`src/rtl/mips_pkg.sv`:
```
// Shared definitions for the MIPS fetch front end: FSM states, next-PC select codes, reset vector.
package mips_pkg;

   typedef enum logic [1:0] {
      IDLE  = 2'd0,
      FETCH = 2'd1,
      HALT  = 2'd2
   } state_e;

   typedef enum logic [1:0] {
      SEL_SEQ = 2'd0,
      SEL_BR  = 2'd1,
      SEL_J   = 2'd2,
      SEL_JR  = 2'd3
   } pc_sel_e;

   localparam logic [31:0] DEFAULT_RESET_VECTOR = 32'h0000_0000;

endpackage

```
`src/rtl/pc_target_calc.sv`:
```
// Combinational next-PC candidates (sequential, branch, jump) and the prioritised select code.
module pc_target_calc
   import mips_pkg::*;
#(
   parameter int ADDR_W = 32
) (
   input  logic [ADDR_W-1:0] pc,
   input  logic              branch,
   input  logic              zero,
   input  logic              jump,
   input  logic              jr,
   input  logic [ADDR_W-1:0] imm_ext,
   input  logic [25:0]       instr_index,
   output logic [ADDR_W-1:0] pc_plus4,
   output logic [ADDR_W-1:0] br_target,
   output logic [ADDR_W-1:0] j_target,
   output pc_sel_e           sel
);

   logic [ADDR_W-1:0] offset_s;

   shiftleft2 u_shl2 (
      .a (imm_ext),
      .y (offset_s)
   );

   assign pc_plus4  = pc + 32'd4;
   assign br_target = pc_plus4 + offset_s;
   assign j_target  = {pc_plus4[ADDR_W-1:ADDR_W-4], instr_index, 2'b00};

   // Priority: jr over jump over taken branch over sequential.
   always_comb begin
      sel = SEL_SEQ;
      if (jr) begin
         sel = SEL_JR;
      end else if (jump) begin
         sel = SEL_J;
      end else if (branch && zero) begin
         sel = SEL_BR;
      end else begin
         sel = SEL_SEQ;
      end
   end

endmodule

```
`src/rtl/shiftleft2.sv`:
```
// Word-offset scaling: shifts a 32-bit value left by two, dropping the top bits.
module shiftleft2 (
   input  logic [31:0] a,
   output logic [31:0] y
);

   assign y = {a[29:0], 2'b00};

endmodule

```
`src/rtl/pc_sequencer.sv`:
```
// Program counter owner and fetch handshake for the MIPS core.
// Optional delay-slot behaviour is enabled by defining DELAY_SLOT_EN.
module pc_sequencer
   import mips_pkg::*;
#(
   parameter logic [31:0] RESET_VECTOR = DEFAULT_RESET_VECTOR,
   parameter int          ADDR_W       = 32
) (
   input  logic              clk,
   input  logic              reset,
   input  logic              stall,
   input  logic              fetch_ready,
   input  logic              branch,
   input  logic              zero,
   input  logic              jump,
   input  logic              jr,
   input  logic [ADDR_W-1:0] imm_ext,
   input  logic [25:0]       instr_index,
   input  logic [ADDR_W-1:0] rs_val,
   output logic [ADDR_W-1:0] pc,
   output logic [ADDR_W-1:0] pc_plus4,
   output logic              fetch_valid,
   output logic              redirect,
   output logic              misalign_err
);

   logic [ADDR_W-1:0] pc_plus4_s;
   logic [ADDR_W-1:0] br_target_s;
   logic [ADDR_W-1:0] j_target_s;
   logic [ADDR_W-1:0] target_s;
   pc_sel_e           sel_s;
   logic              accept_s;
   logic              misalign_s;

   state_e            state_r;
   logic [ADDR_W-1:0] pc_r;
   logic              fetch_valid_r;
   logic              redirect_r;
   logic              misalign_err_r;
`ifdef DELAY_SLOT_EN
   logic              pending_r;
   logic [ADDR_W-1:0] pending_target_r;
`endif

   pc_target_calc #(.ADDR_W(ADDR_W)) u_calc (
      .pc          (pc_r),
      .branch      (branch),
      .zero        (zero),
      .jump        (jump),
      .jr          (jr),
      .imm_ext     (imm_ext),
      .instr_index (instr_index),
      .pc_plus4    (pc_plus4_s),
      .br_target   (br_target_s),
      .j_target    (j_target_s),
      .sel         (sel_s)
   );

   assign accept_s   = fetch_valid_r & fetch_ready & ~stall;
   assign misalign_s = (sel_s == SEL_JR) && (rs_val[1:0] != 2'b00);

   // Next-PC mux driven by the prioritised select code.
   always_comb begin
      target_s = pc_plus4_s;
      case (sel_s)
         SEL_JR:  target_s = rs_val;
         SEL_J:   target_s = j_target_s;
         SEL_BR:  target_s = br_target_s;
         SEL_SEQ: target_s = pc_plus4_s;
         default: target_s = pc_plus4_s;
      endcase
   end

   // Sequencer FSM, PC register and status flags.
   always_ff @(posedge clk) begin
      if (reset) begin
         state_r          <= IDLE;
         pc_r             <= RESET_VECTOR;
         fetch_valid_r    <= 1'b0;
         redirect_r       <= 1'b0;
         misalign_err_r   <= 1'b0;
`ifdef DELAY_SLOT_EN
         pending_r        <= 1'b0;
         pending_target_r <= RESET_VECTOR;
`endif
      end else begin
         case (state_r)
            IDLE: begin
               state_r       <= FETCH;
               fetch_valid_r <= 1'b1;
               redirect_r    <= 1'b0;
            end
            FETCH: begin
               if (accept_s) begin
`ifdef DELAY_SLOT_EN
                  // Delay-slot accept ignores the control inputs entirely.
                  if (pending_r) begin
                     pc_r       <= pending_target_r;
                     redirect_r <= 1'b1;
                     pending_r  <= 1'b0;
                  end else if (misalign_s) begin
                     misalign_err_r <= 1'b1;
                     state_r        <= HALT;
                     fetch_valid_r  <= 1'b0;
                     redirect_r     <= 1'b0;
                  end else if (sel_s != SEL_SEQ) begin
                     pc_r             <= pc_plus4_s;
                     pending_target_r <= target_s;
                     pending_r        <= 1'b1;
                     redirect_r       <= 1'b0;
                  end else begin
                     pc_r       <= pc_plus4_s;
                     redirect_r <= 1'b0;
                  end
`else
                  if (misalign_s) begin
                     misalign_err_r <= 1'b1;
                     state_r        <= HALT;
                     fetch_valid_r  <= 1'b0;
                     redirect_r     <= 1'b0;
                  end else begin
                     pc_r       <= target_s;
                     redirect_r <= (sel_s != SEL_SEQ);
                  end
`endif
               end else begin
                  redirect_r <= 1'b0;
               end
            end
            HALT: begin
               fetch_valid_r <= 1'b0;
               redirect_r    <= 1'b0;
            end
            default: begin
               state_r       <= IDLE;
               fetch_valid_r <= 1'b0;
               redirect_r    <= 1'b0;
            end
         endcase
      end
   end

   assign pc           = pc_r;
   assign pc_plus4     = pc_plus4_s;
   assign fetch_valid  = fetch_valid_r;
   assign redirect     = redirect_r;
   assign misalign_err = misalign_err_r;

endmodule

```
`config.mk`:
```
export PLATFORM = ihp-sg13g2
export DESIGN_NAME = pc_sequencer
export DESIGN_NICKNAME = d
export VERILOG_FILES = /design/src/rtl/mips_pkg.sv /design/src/rtl/pc_target_calc.sv /design/src/rtl/shiftleft2.sv /design/src/rtl/pc_sequencer.sv
export SDC_FILE = /design/constraint.sdc
export NUM_CORES = 1
export LEC_CHECK = 0
export ABC_AREA = 0
export BUFFER_PORTS_ARGS = -buffer_cell sg13g2_buf_2
export CAP_MARGIN = 10
export CORE_MARGIN = 20
export CORE_UTILIZATION = 40
export DETAILED_ROUTE_END_ITERATION = 6
export MAX_ROUTING_LAYER = Metal4
export PLACE_DENSITY = 0.74
export SLEW_MARGIN = 20
export SYNTH_ARGS = -nofsm -noshare
export SYNTH_HDL_FRONTEND = slang
export SYNTH_SLANG_ARGS = --single-unit
```
`constraint.sdc`:
```
create_clock -name clk -period 3.73 [get_ports clk]
set_clock_uncertainty 0.1 [all_clocks]
set_input_delay 0 -clock clk [delete_from_list [all_inputs] [get_ports clk]]
set_output_delay 0 -clock clk [all_outputs]
set_load 0.005 [all_outputs]
```
# ---- Word level (Yosys, flattened, before mapping)
# Cells that the tools add are included.
dict set report classes {
  n_addsub 2
  n_bitwise 7
  n_mul 0
  n_lt_le_gt_ge 0
  eq_ne 7
  n_reduce_logical 11
  mux 10
  n_shift 0
  div 0
}
# operator n
set op_table {}
lappend op_table {{one-hot mux 32 bit (4 select lines)} 1}
lappend op_table {{adder 32 x 3 -> 32 bit, second input constant} 1}
lappend op_table {{adder 32 bit} 1}
lappend op_table {{AND reduction 3 bit} 3}
lappend op_table {{two-way mux 2 bit} 4}
lappend op_table {{equality test 2 bit, second input constant} 3}
lappend op_table {{one-hot mux 2 bit (3 select lines)} 1}
lappend op_table {{NOT 1 bit} 5}
lappend op_table {{equality test 2 x 1 -> 1 bit, second input constant} 2}
lappend op_table {{logical NOT 2 bit} 2}
lappend op_table {{inequality test 2 bit, second input constant} 2}
lappend op_table {{nonzero test 2 bit} 2}
lappend op_table {{OR reduction 4 bit} 1}
lappend op_table {{two-way mux 1 bit} 3}
lappend op_table {{bitwise AND 1 bit} 2}
lappend op_table {{logical AND 1 bit} 2}
lappend op_table {{one-hot mux 1 bit (2 select lines)} 1}
lappend op_table {{AND reduction 2 bit} 1}
dict set report word_totals {
  reg_bits 37
  out_inout_bits 67
  ramBits 0
  n_memories 0
  wordCells 42
  input_bits 98
  rom_bits 0
  latchBits 0
}

# ---- Logic depth before layout (Yosys ltp)
# Gate-level depths: netlist (run 1).
dict set report depth {
  ltp_word 9
  depth_mapped 21
}

# ---- Hierarchy
# From an unflattened synthesis (run 1), not the netlist that was laid out.
dict set report hier_totals {
  hier_cells 926
  area_unflattened_um2 11725.8
}
# module seq_area_each_um2 cells_per_inst instances area_each_um2
set by_module_without_submodules {}
lappend by_module_without_submodules {pc_target_calc 0.0 685 1 7070.1}
lappend by_module_without_submodules {pc_sequencer 1812.6 208 1 4416.2}
lappend by_module_without_submodules {shiftleft2 0.0 33 1 239.5}

# ---- Worst setup path before layout (run 1)
# No wires, ideal clock.
dict set report synth_path {
  kind {flip-flop to flip-flop}
  from {register pc_r[4] (netlist: pc[4])}
  to {register pc_r[31] (netlist: pc[31])}
  setup_ns 0.129
  path_slack_ns 0.970
  required_ns 3.501
  arrival_ns 2.531
  stages_incl_launch_ff 22
  synth_period_minus_slack_ns 2.760
  path_cell_list {dfrbpq_1 -> buf_8 -> nand4_1 -> buf_2 -> buf_2 -> or4_1 -> buf_2 -> nor2_2 -> a221oi_1 -> nor3_1 -> nand2b_1 -> or2_1 -> buf_1 -> a22oi_1 -> buf_2 -> a21oi_2 -> or4_2 -> and4_1 -> nor4_2 -> nor4_2 -> xor2_1 -> o21ai_1}
}
dict set report synth_between {
  elab_chain_cells 3
}
# element line_no
set synth_rtl {}
lappend synth_rtl {{start, declared} pc_sequencer.sv:36} ;# logic [ADDR_W-1:0] pc_r;
lappend synth_rtl {{start signal, assigned} pc_sequencer.sv:122} ;# pc_r <= target_s;
lappend synth_rtl {{adder 32 x 3 -> 32 bit *} pc_target_calc.sv:27} ;# assign pc_plus4 = pc + 32'd4;
lappend synth_rtl {{adder 32 bit} pc_target_calc.sv:28} ;# assign br_target = pc_plus4 + offset_s;
lappend synth_rtl {{one-hot mux 32 bit (4 select lines) *} pc_sequencer.sv:65} ;# case (sel_s)
# Every way passes the cells marked *; elsewhere a longest branch is shown, timed or not.
# A chain may end at the register's enable or synchronous reset.

# ---- Worst setup path in the final report (run 1)
dict set report layout_path {
  from {register pc_r[5] (netlist: pc[5])}
  to {register pc_r[31] (netlist: pc[31])}
}
# Same word-level chain as after synthesis.

==> results of run 1 <==
-- sequential cells by signal (all words and copies together) (netlist names) --
signal        flops
misalign_err      1
fetch_valid       1
state_r           2
pc               32
redirect          1
-- per-layer routing --
metal | GRT usage | routed length, µm
Metal5 | - | 0
Metal4 | 0.000582 | 1090
Metal3 | 0.141 | 11300
Metal2 | 0.232 | 13600
-- placed cells by master, fill, tap and decap left out, types with 20 or more instances in the layout --
master / synthesis / routed
nand2_1: 94 / 94
nand3_1: 35 / 35
xnor2_1: 62 / 62
and2_1: 22 / 22
nor2_1: 61 / 61
nand2b_1: 24 / 24
a21o_1: 25 / 25
nor3_1: 20 / 20
a21oi_1: 68 / 68
a221oi_1: 24 / 24
dfrbpq_1: 37 / 37
tiehi: 1 / 37
nand4_1: 20 / 20
inv_1: 46 / 49
o21ai_1: 80 / 80
buf_2: 12 / 162
buf_1: 65 / 62
-- worst max-delay path by stage --
stage,startpoint,end,slack [ns]
floorplan,pc[4],pc[31],0.97
global placement,pc[5],pc[31],0.40
detailed placement,pc[5],pc[31],0.35
CTS,pc[5],pc[31],0.34
global route,pc[4],pc[31],0.05
finish,pc[5],pc[31],0.33
-- cell families after synthesis --
group | Yosys count
XOR/XNOR | 77
buffers and inverters | 132
AND/OR/NAND/NOR | 339
AO/OA/AOI/OAI | 217
multiplexers | 20
other | 1
flip-flops | 37
-- worst max-delay path, stage by stage (launching register included) --
cell and delay, ns:
dfrbpq_1 0.22, and4_1 0.30, nand2_2 0.14, a221oi_1 0.21
nor3_1 0.09, a221oi_1 0.23, o21ai_1 0.26, a221oi_1 0.37
nand3_1 0.37, a21oi_2 0.19, or4_2 0.16, and4_1 0.21
nor4_2 0.07, nor4_2 0.18, xor2_1 0.14, o21ai_1 0.06
-- power by group --
part / internal (µW) / switching, µW
clock network: 180 / 126
logic: 94.1 / 111
registers: 544 / 4.08
total: 817 / 241
-- stage by stage --
step / setup slack (ns) / std cells / cell area (µm²) / total power [µW] / utilization
6_report: 0.325 / 1023 / 11500 / 1060 / 0.492
3_5_place_dp: 0.353 / 997 / 11000 / 747 / 0.473
2_1_floorplan: 0.970 / 859 / 9820 / 675 / -
4_1_cts: 0.340 / 1023 / 11500 / 1070 / 0.492
3_3_place_gp: 0.403 / 997 / 11000 / 744 / 0.473
5_1_grt: 0.0518 / 1023 / 11500 / 1110 / 0.492
-- timing repair --
action	in CTS	in global routing
endpoints found under the hold margin	16	0
endpoints found under the setup margin	0	0
gates resized for setup	0	0
hold buffers	14	0
-- layout make-up --
cell class,instances,area (µm²)
Clock buffer,9,212
Clock inverter,3,16.3
Inverter,46,250
Multi-Input combinational cell,653,6760
Tie cell,37,269
Sequential cell,37,1810
Timing Repair Buffer,238,2150
Fill cell,1476,11800
==> impl_metrics.ini, run 1 <==
[synthesis]
syn_avg_cell_area_um2 = 11.6
syn_inst = 823
syn_area_um2 = 9560
synth_area_leaders = dfrbpq_1 19%, xnor2_1 9.4%, o21ai_1 7.6%, nand2_1 7.1%, a21oi_1 6.5%
synth_compound_area_frac = 0.233
synth_xor_area_frac = 0.117
synth_comb_area_leader = simple AND/OR/NAND/NOR gates
yosysSeqAreaShare = 0.190
yosysTopAreaCell = dfrbpq_1
yosys_warnings = 1
synth.most_common_cell = nand2_1
ys_seq_elements = 37
synthMuxAreaShare = 0.0400
synth-simple-area-share = 0.317
synthFlopType = dfrbpq_1
yosysUniqueCellTypes = 37
synth.top_cell.area_share = 0.190
synth_common_cells = 94 x nand2_1, 80 x o21ai_1, 68 x a21oi_1

[worst_setup_path]
required_ns = 3.69
crit_path_end_kind = register
r2r-end = pc[31]
arrival_ns = 3.36
r2r_slack_ns = 0.33
worst-r2r-cell-count = 15
criticalPathCategory = register to register
crit_fanout = 8
r2r_start = pc[5]
setup.worst_path.start_class = register

[drt]
ant_nets = 0
first_iter_violations = 396
post_drt_wl_per_cell_um = 25.3
vias_per_cell = 6.02
vias = 6160
drt_first_pass_iters = 4
wirelength_um = 25900
route.detailed.drc = 0

[timing]
hold_viol_final = 0
holdWs_ns = 0.0178
fin_crit_sh = 0.913
finalMaxSlewViolations = 0
worstMarginPinSlew_ns = 0.352
drv_fanout = 0
max_freq_mhz = 294
maxSlewHeadroom = 0.860
post-route-min-period_ns = 3.40
finalSetupTns_ns = 0
rsz0062_at_grt = no
setup_viol = 0

[min_path]
hold_start = rs_val[16]
hold_path_depth = 4
min_to = pc[16]
hold_path_class = input port to register

[place]
dpl.hpwl_um = 21500
globalplace.congestion = 0.719
port_buffers = 162

[grt]
grt_pass1_vias = 6098
antenna_found_initial = 0
grt_max_degree = 9
grt_pass1_wl_um = 40600
overflow = 0
grtUsageTotal = 0.126

[clocking]
clockBufferDepth = 2
cts.sinks = 37
cts_max_level = 3
cts_tree = done
insertion_delay_ns = 0.18
clk_pin_slew_ns = 0.03
cts_root_buf = buf_8
tritoncts.num_buffers = 9
post-cts-setup-buffers = 0

[power]
power_density_nw_per_um2 = 92.3
ir_drop_mv = 3.41
p_leak_uw = 0.781

[die]
ios = 165
core_um2 = 23300
die_w_um = 195
row_count = 40
initial_utilization = 0.411
tap-cell-count = 0
die_area_um2 = 37900
die_y_um = 195

[finish]
antenna_cells = 0
nets = 1120
drive_above_1_share = 0.177
area_growth_pct = 20.0

[job]
cap_violations = 0

[status]
status = finished clean
No activity file was read; power rests on OpenSTA's default activity.
==> run 2: changes to the inputs <==
--- a/config.mk
+++ b/config.mk
@@ -8,12 +8,12 @@
 export ABC_AREA = 0
 export BUFFER_PORTS_ARGS = -buffer_cell sg13g2_buf_2
 export CAP_MARGIN = 10
+export CORE_ASPECT_RATIO = 0.9
 export CORE_MARGIN = 20
 export CORE_UTILIZATION = 40
 export DETAILED_ROUTE_END_ITERATION = 6
 export MAX_ROUTING_LAYER = Metal4
 export PLACE_DENSITY = 0.74
-export SLEW_MARGIN = 20
 export SYNTH_ARGS = -nofsm -noshare
 export SYNTH_HDL_FRONTEND = slang
 export SYNTH_SLANG_ARGS = --single-unit
==> run 2 against run 1 <==
  * Routed wire length shrank 0.58%
  * Fmax grew 2.1%
  * Critical path depth grew 1
  * Non-clock buffer count shrank 8
  * Final cell count shrank 0.78%
  * Sequential share of layout area grew 0.16 points
  * Highest routed layer unchanged
==> impl_metrics.ini, run 2 (synthesized netlist as in run 1, its figures left out) <==
[drt]
vias_per_cell = 5.95
first_iter_violations = 392
vias = 6042
post_drt_wl_per_cell_um = 25.4
ant_nets = 0
drt_first_pass_iters = 5
wirelength_um = 25800
route.detailed.drc = 0

[grt]
grt_max_degree = 9
grt_pass1_vias = 5965
grt_pass1_wl_um = 39100
antenna_found_initial = 0
overflow = 0
grtUsageTotal = 0.123

[worst_setup_path]
criticalPathCategory = register to register
required_ns = 3.67
crit_path_end_kind = register
crit_fanout = 8
worstPathBufferInverterCount = 1
crit_slowest_cell = nor4_2
setup.worst_path.start_class = register
arrival_ns = 3.27
crit_chain = nand3_1 -> nor4_2 -> buf_1 -> and2_1 -> a21oi_1 -> o21ai_1 -> a21o_1 -> a22oi_1 -> a22oi_1 -> a21oi_2 -> or4_2 -> and4_1 -> nor4_2 -> nor4_2 -> xor2_1 -> o21ai_1
cp_top_family = simple AND/OR/NAND/NOR gates
slowest_delay_ns = 0.35
cp_common_cell = nor4_2

[timing]
drv_fanout = 0
hold_viol_final = 0
finalSetupTns_ns = 0
finalMaxSlewViolations = 0
worstMarginPinSlew_ns = 0.382
rsz0062_at_grt = no
fin_crit_sh = 0.894
holdWs_ns = 0.0125
max_freq_mhz = 300
setup_viol = 0
maxSlewHeadroom = 0.848
post-route-min-period_ns = 3.34

[clocking]
insertion_delay_ns = 0.17
cts_max_level = 3
clockBufferDepth = 2
cts.sinks = 37
cts_root_buf = buf_8
tritoncts.num_buffers = 9
clk_pin_slew_ns = 0.03
cts_tree = done

[die]
die_y_um = 187
die_area_um2 = 37900
tap-cell-count = 0
row_count = 38
ios = 165
core_um2 = 23400
die_w_um = 203
initial_utilization = 0.409

[place]
port_buffers = 162
dpl.hpwl_um = 21700
globalplace.congestion = 0.656
dpl_cell_area_um2 = 11000

[power]
ir_drop_mv = 3.06
power_uw = 1040
power_density_nw_per_um2 = 91.6
p_leak_uw = 0.787

[finish]
drive_above_1_share = 0.180
seqCellArea_um2 = 1810
utilization = 0.486
nets = 1112
multiInputGateArea_um2 = 6760
nFillCells = 1516
area_growth_pct = 18.8
antenna_cells = 0
final_area_um2 = 11400
final_cell_mix = 163 x buf_2, 94 x nand2_1, 80 x o21ai_1
layout_commonest_cell = buf_2
largest_reg_flops = 32

[job]
cap_violations = 0

[status]
status = finished clean

[min_path]
hold_path_class = input port to register
-- run 2: changes by cell type in the layout (fill, tap and decap cells not counted), sizes merged --
| cell | previous run | this run |
|---|---|---|
| dlygate4sd3 | 14 | 7 |
| buf | 233 | 232 |
-- run 2: metrics by stage --
step	worst slack [ns]	std cells
CTS	0.333	1012
global placement	0.409	993
global route	0.159	1015
finish	0.394	1015
floorplan	0.970	859
detailed placement	0.349	993
-- run 2: what timing repair did --
action,CTS,global route
setup buffers,0,3
hold endpoints to repair,10,0
hold buffers,7,0
resized for setup,0,0
endpoints found under the setup margin,0,1
-- run 2: per-layer routing --
| layer | global-route usage | wire [µm] | share of wire |
|---|---|---|---|
| Metal2 | 0.230 | 14000 | 0.54 |
| Metal3 | 0.135 | 10900 | 0.42 |
| Metal4 | 0.000601 | 905 | 0.035 |
| Metal5 | - | 0 | 0 |
-- run 2: area by class of cell --
class / count / share of cell area
Tie cell: 37 / 0.0236
Timing Repair Buffer: 230 / 0.179
Multi-Input combinational cell: 653 / 0.595
Clock buffer: 9 / 0.0187
Inverter: 46 / 0.0220
Clock inverter: 3 / 0.00144
Sequential cell: 37 / 0.160
-- run 2: power breakdown --
group	internal, µW	total, µW	switching [µW]
logic	90.3	199	109
registers	544	548	4.48
clock network	179	293	113
total	814	1040	226
-- run 2: worst reg2reg max path, stage by stage, from the launching register on --
cell	delay, ns
dfrbpq_1	0.29
nand3_1	0.23
nor4_2	0.35
buf_1	0.24
and2_1	0.20
a21oi_1	0.09
o21ai_1	0.16
a21o_1	0.16
a22oi_1	0.10
a22oi_1	0.27
a21oi_2	0.15
or4_2	0.29
and4_1	0.13
nor4_2	0.16
nor4_2	0.09
xor2_1	0.10
o21ai_1	0.09
-- run 2: final timing paths --
| path | slack (ns) | to | cells past startpoint | from |
|---|---|---|---|---|
| worst max-delay path | 0.39 | pc[31] | 16 | pc[11] |
| worst min-delay path | 0.01 | pc[20] | 3 | rs_val[20] |
| worst max register to register | 0.39 | pc[31] | 16 | pc[11] |
| worst min register to register | 0.19 | pc[0] | 1 | pc[0] |
==> run 3: changes to the inputs <==
--- a/config.mk
+++ b/config.mk
@@ -5,15 +5,15 @@
 export SDC_FILE = /design/constraint.sdc
 export NUM_CORES = 1
 export LEC_CHECK = 0
-export ABC_AREA = 0
+export ABC_AREA = 1
 export BUFFER_PORTS_ARGS = -buffer_cell sg13g2_buf_2
 export CAP_MARGIN = 10
 export CORE_ASPECT_RATIO = 0.9
 export CORE_MARGIN = 20
-export CORE_UTILIZATION = 40
+export CORE_UTILIZATION = 41
 export DETAILED_ROUTE_END_ITERATION = 6
 export MAX_ROUTING_LAYER = Metal4
-export PLACE_DENSITY = 0.74
+export PLACE_DENSITY = 0.79
 export SYNTH_ARGS = -nofsm -noshare
 export SYNTH_HDL_FRONTEND = slang
 export SYNTH_SLANG_ARGS = --single-unit
==> constraint.sdc (replaced) <==
create_clock -name clk -period 3.3 [get_ports clk]
set_clock_uncertainty 0.1 [all_clocks]
set_input_delay 0 -clock clk [delete_from_list [all_inputs] [get_ports clk]]
set_output_delay 0 -clock clk [all_outputs]
set_load 0.005 [all_outputs]
==> run 3 against run 2 <==
  * Cell area is 15% lower
  * Combinational power is 4% higher
  * Flip-flop and latch count stayed put
  * Clock-buffer cell count stayed put
  * Routed wire length is 17% lower
  * Synthesized cell count is 24% lower
  * Critical path depth is 13 higher
  * Sequential power is 14% higher
  * Core utilization is 9.5 points higher
  * Register-to-register slack worse by 0.26 ns
  * Via count is 18% lower
==> impl_metrics.ini, run 3 <==
[drt]
route.detailed.drc = 0
vias_per_cell = 5.52
wl_metal4_um = 1020
wl_metal2_um = 10500
first_iter_violations = 204
drt_first_pass_iters = 5
post_drt_wl_per_cell_um = 23.6
routed.top_layer = Metal4
wl_metal3_um = 9780
ant_nets = 0
vias = 4978
wirelength_um = 21300

[timing]
final.setup.worst_slack_ns = 0.136
drv_fanout = 0
holdWs_ns = 0.0116
fin_crit_sh = 0.959
worstMarginPinSlew_ns = 0.426
hold_viol_final = 0
finalMaxSlewViolations = 0
setup_viol = 0
finalSetupTns_ns = 0
maxSlewHeadroom = 0.830
post-route-min-period_ns = 3.16
max_freq_mhz = 316
rsz0062_at_grt = yes

[place]
port_buffers = 162
pre_cts_ws_ns = 0.0707
globalplace.congestion = 0.727
dpl.hpwl_um = 16900
dpl_cell_area_um2 = 8690

[clocking]
clockBufferDepth = 2
cts_max_level = 3
insertion_delay_ns = 0.24
cts_root_buf = buf_4
cts_tree = done
cts.sinks = 37
clk_pin_slew_ns = 0.04
tritoncts.num_buffers = 9

[synthesis]
synth.top_cell.area_share = 0.260
syn_area_um2 = 6970
synthFlopType = dfrbpq_1
syn_inst = 629
yosysUniqueCellTypes = 32
yosys_warnings = 1
ys_seq_elements = 37
syn_avg_cell_area_um2 = 11.1
synth_area_leaders = dfrbpq_1 26%, nand2_1 13%, a21oi_1 9.0%, inv_1 8.1%, a221oi_1 7.1%
synth_common_cells = 126 x nand2_1, 104 x inv_1, 69 x a21oi_1
yosysSeqAreaShare = 0.260
synth.most_common_cell = nand2_1
yosysTopAreaCell = dfrbpq_1

[worst_setup_path]
setup.worst_path.start_class = register
crit_path_end_kind = register
required_ns = 3.31
criticalPathCategory = register to register
worst-r2r-cell-count = 29
slowest_delay_ns = 0.21
r2r-end = pc[31]
arrival_ns = 3.17
r2r_slack_ns = 0.14
r2r_start = pc[4]
crit_slowest_cell = dfrbpq_2
crit_fanout = 4

[die]
die_area_um2 = 29000
die_w_um = 177
die_y_um = 164
core_um2 = 16500
row_count = 32
initial_utilization = 0.421
ios = 165
tap-cell-count = 0

[finish]
final_cell_mix = 165 x buf_2, 121 x nand2_1, 105 x inv_1
multiInputGateArea_um2 = 4360
nets = 999
utilization = 0.581
seqCellArea_um2 = 1820
layout_commonest_cell = buf_2
largest_reg_flops = 32
antenna_cells = 0
nFillCells = 997
area_growth_pct = 38.0
drive_above_1_share = 0.245
final_area_um2 = 9620

[min_path]
min_to = pc[12]
hold_path_class = input port to register
hold_path_depth = 5
hold_start = instr_index[10]

[power]
power_density_nw_per_um2 = 110
ir_drop_mv = 6.46
p_leak_uw = 0.478

[grt]
overflow = 0
grt_pass1_wl_um = 31500
antenna_found_initial = 0
grt_max_degree = 9
grtUsageTotal = 0.134
grt_pass1_vias = 4940

[status]
status = finished clean

[job]
cap_violations = 0
==> run 3: cell types whose count changed after synthesis, sizes merged, moves of 13 or more <==
cell,before,now
a21o,25,1
and2,22,6
buf,86,25
inv,46,107
mux2,19,0
nand2,95,137
nand2b,24,9
nand4,20,5
o21ai,80,27
xnor2,62,20
xor2,15,2
==> run 3: kinds of logic (layout without fill, tap and decap cells) <==
group / Yosys count / after routing / synth area share
other: 1 / 37 / 0.00104
and+or+nand+nor: 288 / 288 / 0.348
DFF: 37 / 37 / 0.260
buffers and inverters: 132 / 369 / 0.118
AOI/OAI and AO/OA: 149 / 149 / 0.226
xor gates and xnor gates: 22 / 22 / 0.0458
==> run 3: critical path: cells and delay by family, from the launching register on <==
family	cells	cell delay [ns]
AND/OR/NAND/NOR	21	2.02
buffers and inverters	6	0.49
flip-flops	1	0.21
XOR/XNOR	1	0.14
AO/OA/AOI/OAI	1	0.07
==> run 3: report_power, final <==
group | internal [µW] | total [µW] | switching (µW)
combinational | 98.0 | 206 | 108
sequential | 617 | 623 | 5.65
clock | 103 | 228 | 125
total | 818 | 1060 | 238
==> run 3: per-stage QoR <==
step / power (µW) / instances
6_report: 1060 / 902
5_1_grt: 1100 / 902
4_1_cts: 1050 / 878
3_5_place_dp: 807 / 833
3_3_place_gp: 804 / 833
2_1_floorplan: 729 / 665
==> run 3: per-layer routing <==
layer	vias to the layer above	global-route usage
Metal3	170	0.161
Metal1	2620	-
Metal2	2188	0.228
Metal5	-	-
Metal4	0	0.00175
==> run 3: timing repair <==
| item | CTS | global route |
|---|---|---|
| gates resized for setup | 0 | 19 |
| hold endpoints to repair | 22 | 0 |
| setup buffers | 0 | 24 |
| setup endpoints to repair | 0 | 12 |
| hold buffers | 33 | 0 |
==> run 3: final cells by class <==
type	instances	share of cell area
clock buffer	9	0.0136
clock inverter	3	0.00170
inverter	107	0.0619
multi-input combinational	459	0.453
sequential	37	0.189
tie	37	0.0279
timing repair buffer	250	0.252
==> run 3: worst max-delay path by stage <==
stage / to / depth (start not counted) / slack, ns / from
final: pc[31] / 29 / 0.14 / pc[4]
after detailed placement: pc[31] / 25 / 0.07 / pc[3]
after global placement: pc[31] / 25 / 0.15 / pc[3]
after global routing: pc[31] / 29 / -0.12 / pc[4]
after CTS: pc[31] / 25 / 0.04 / pc[3]
after floorplan: pc[31] / 27 / 0.29 / pc[2]
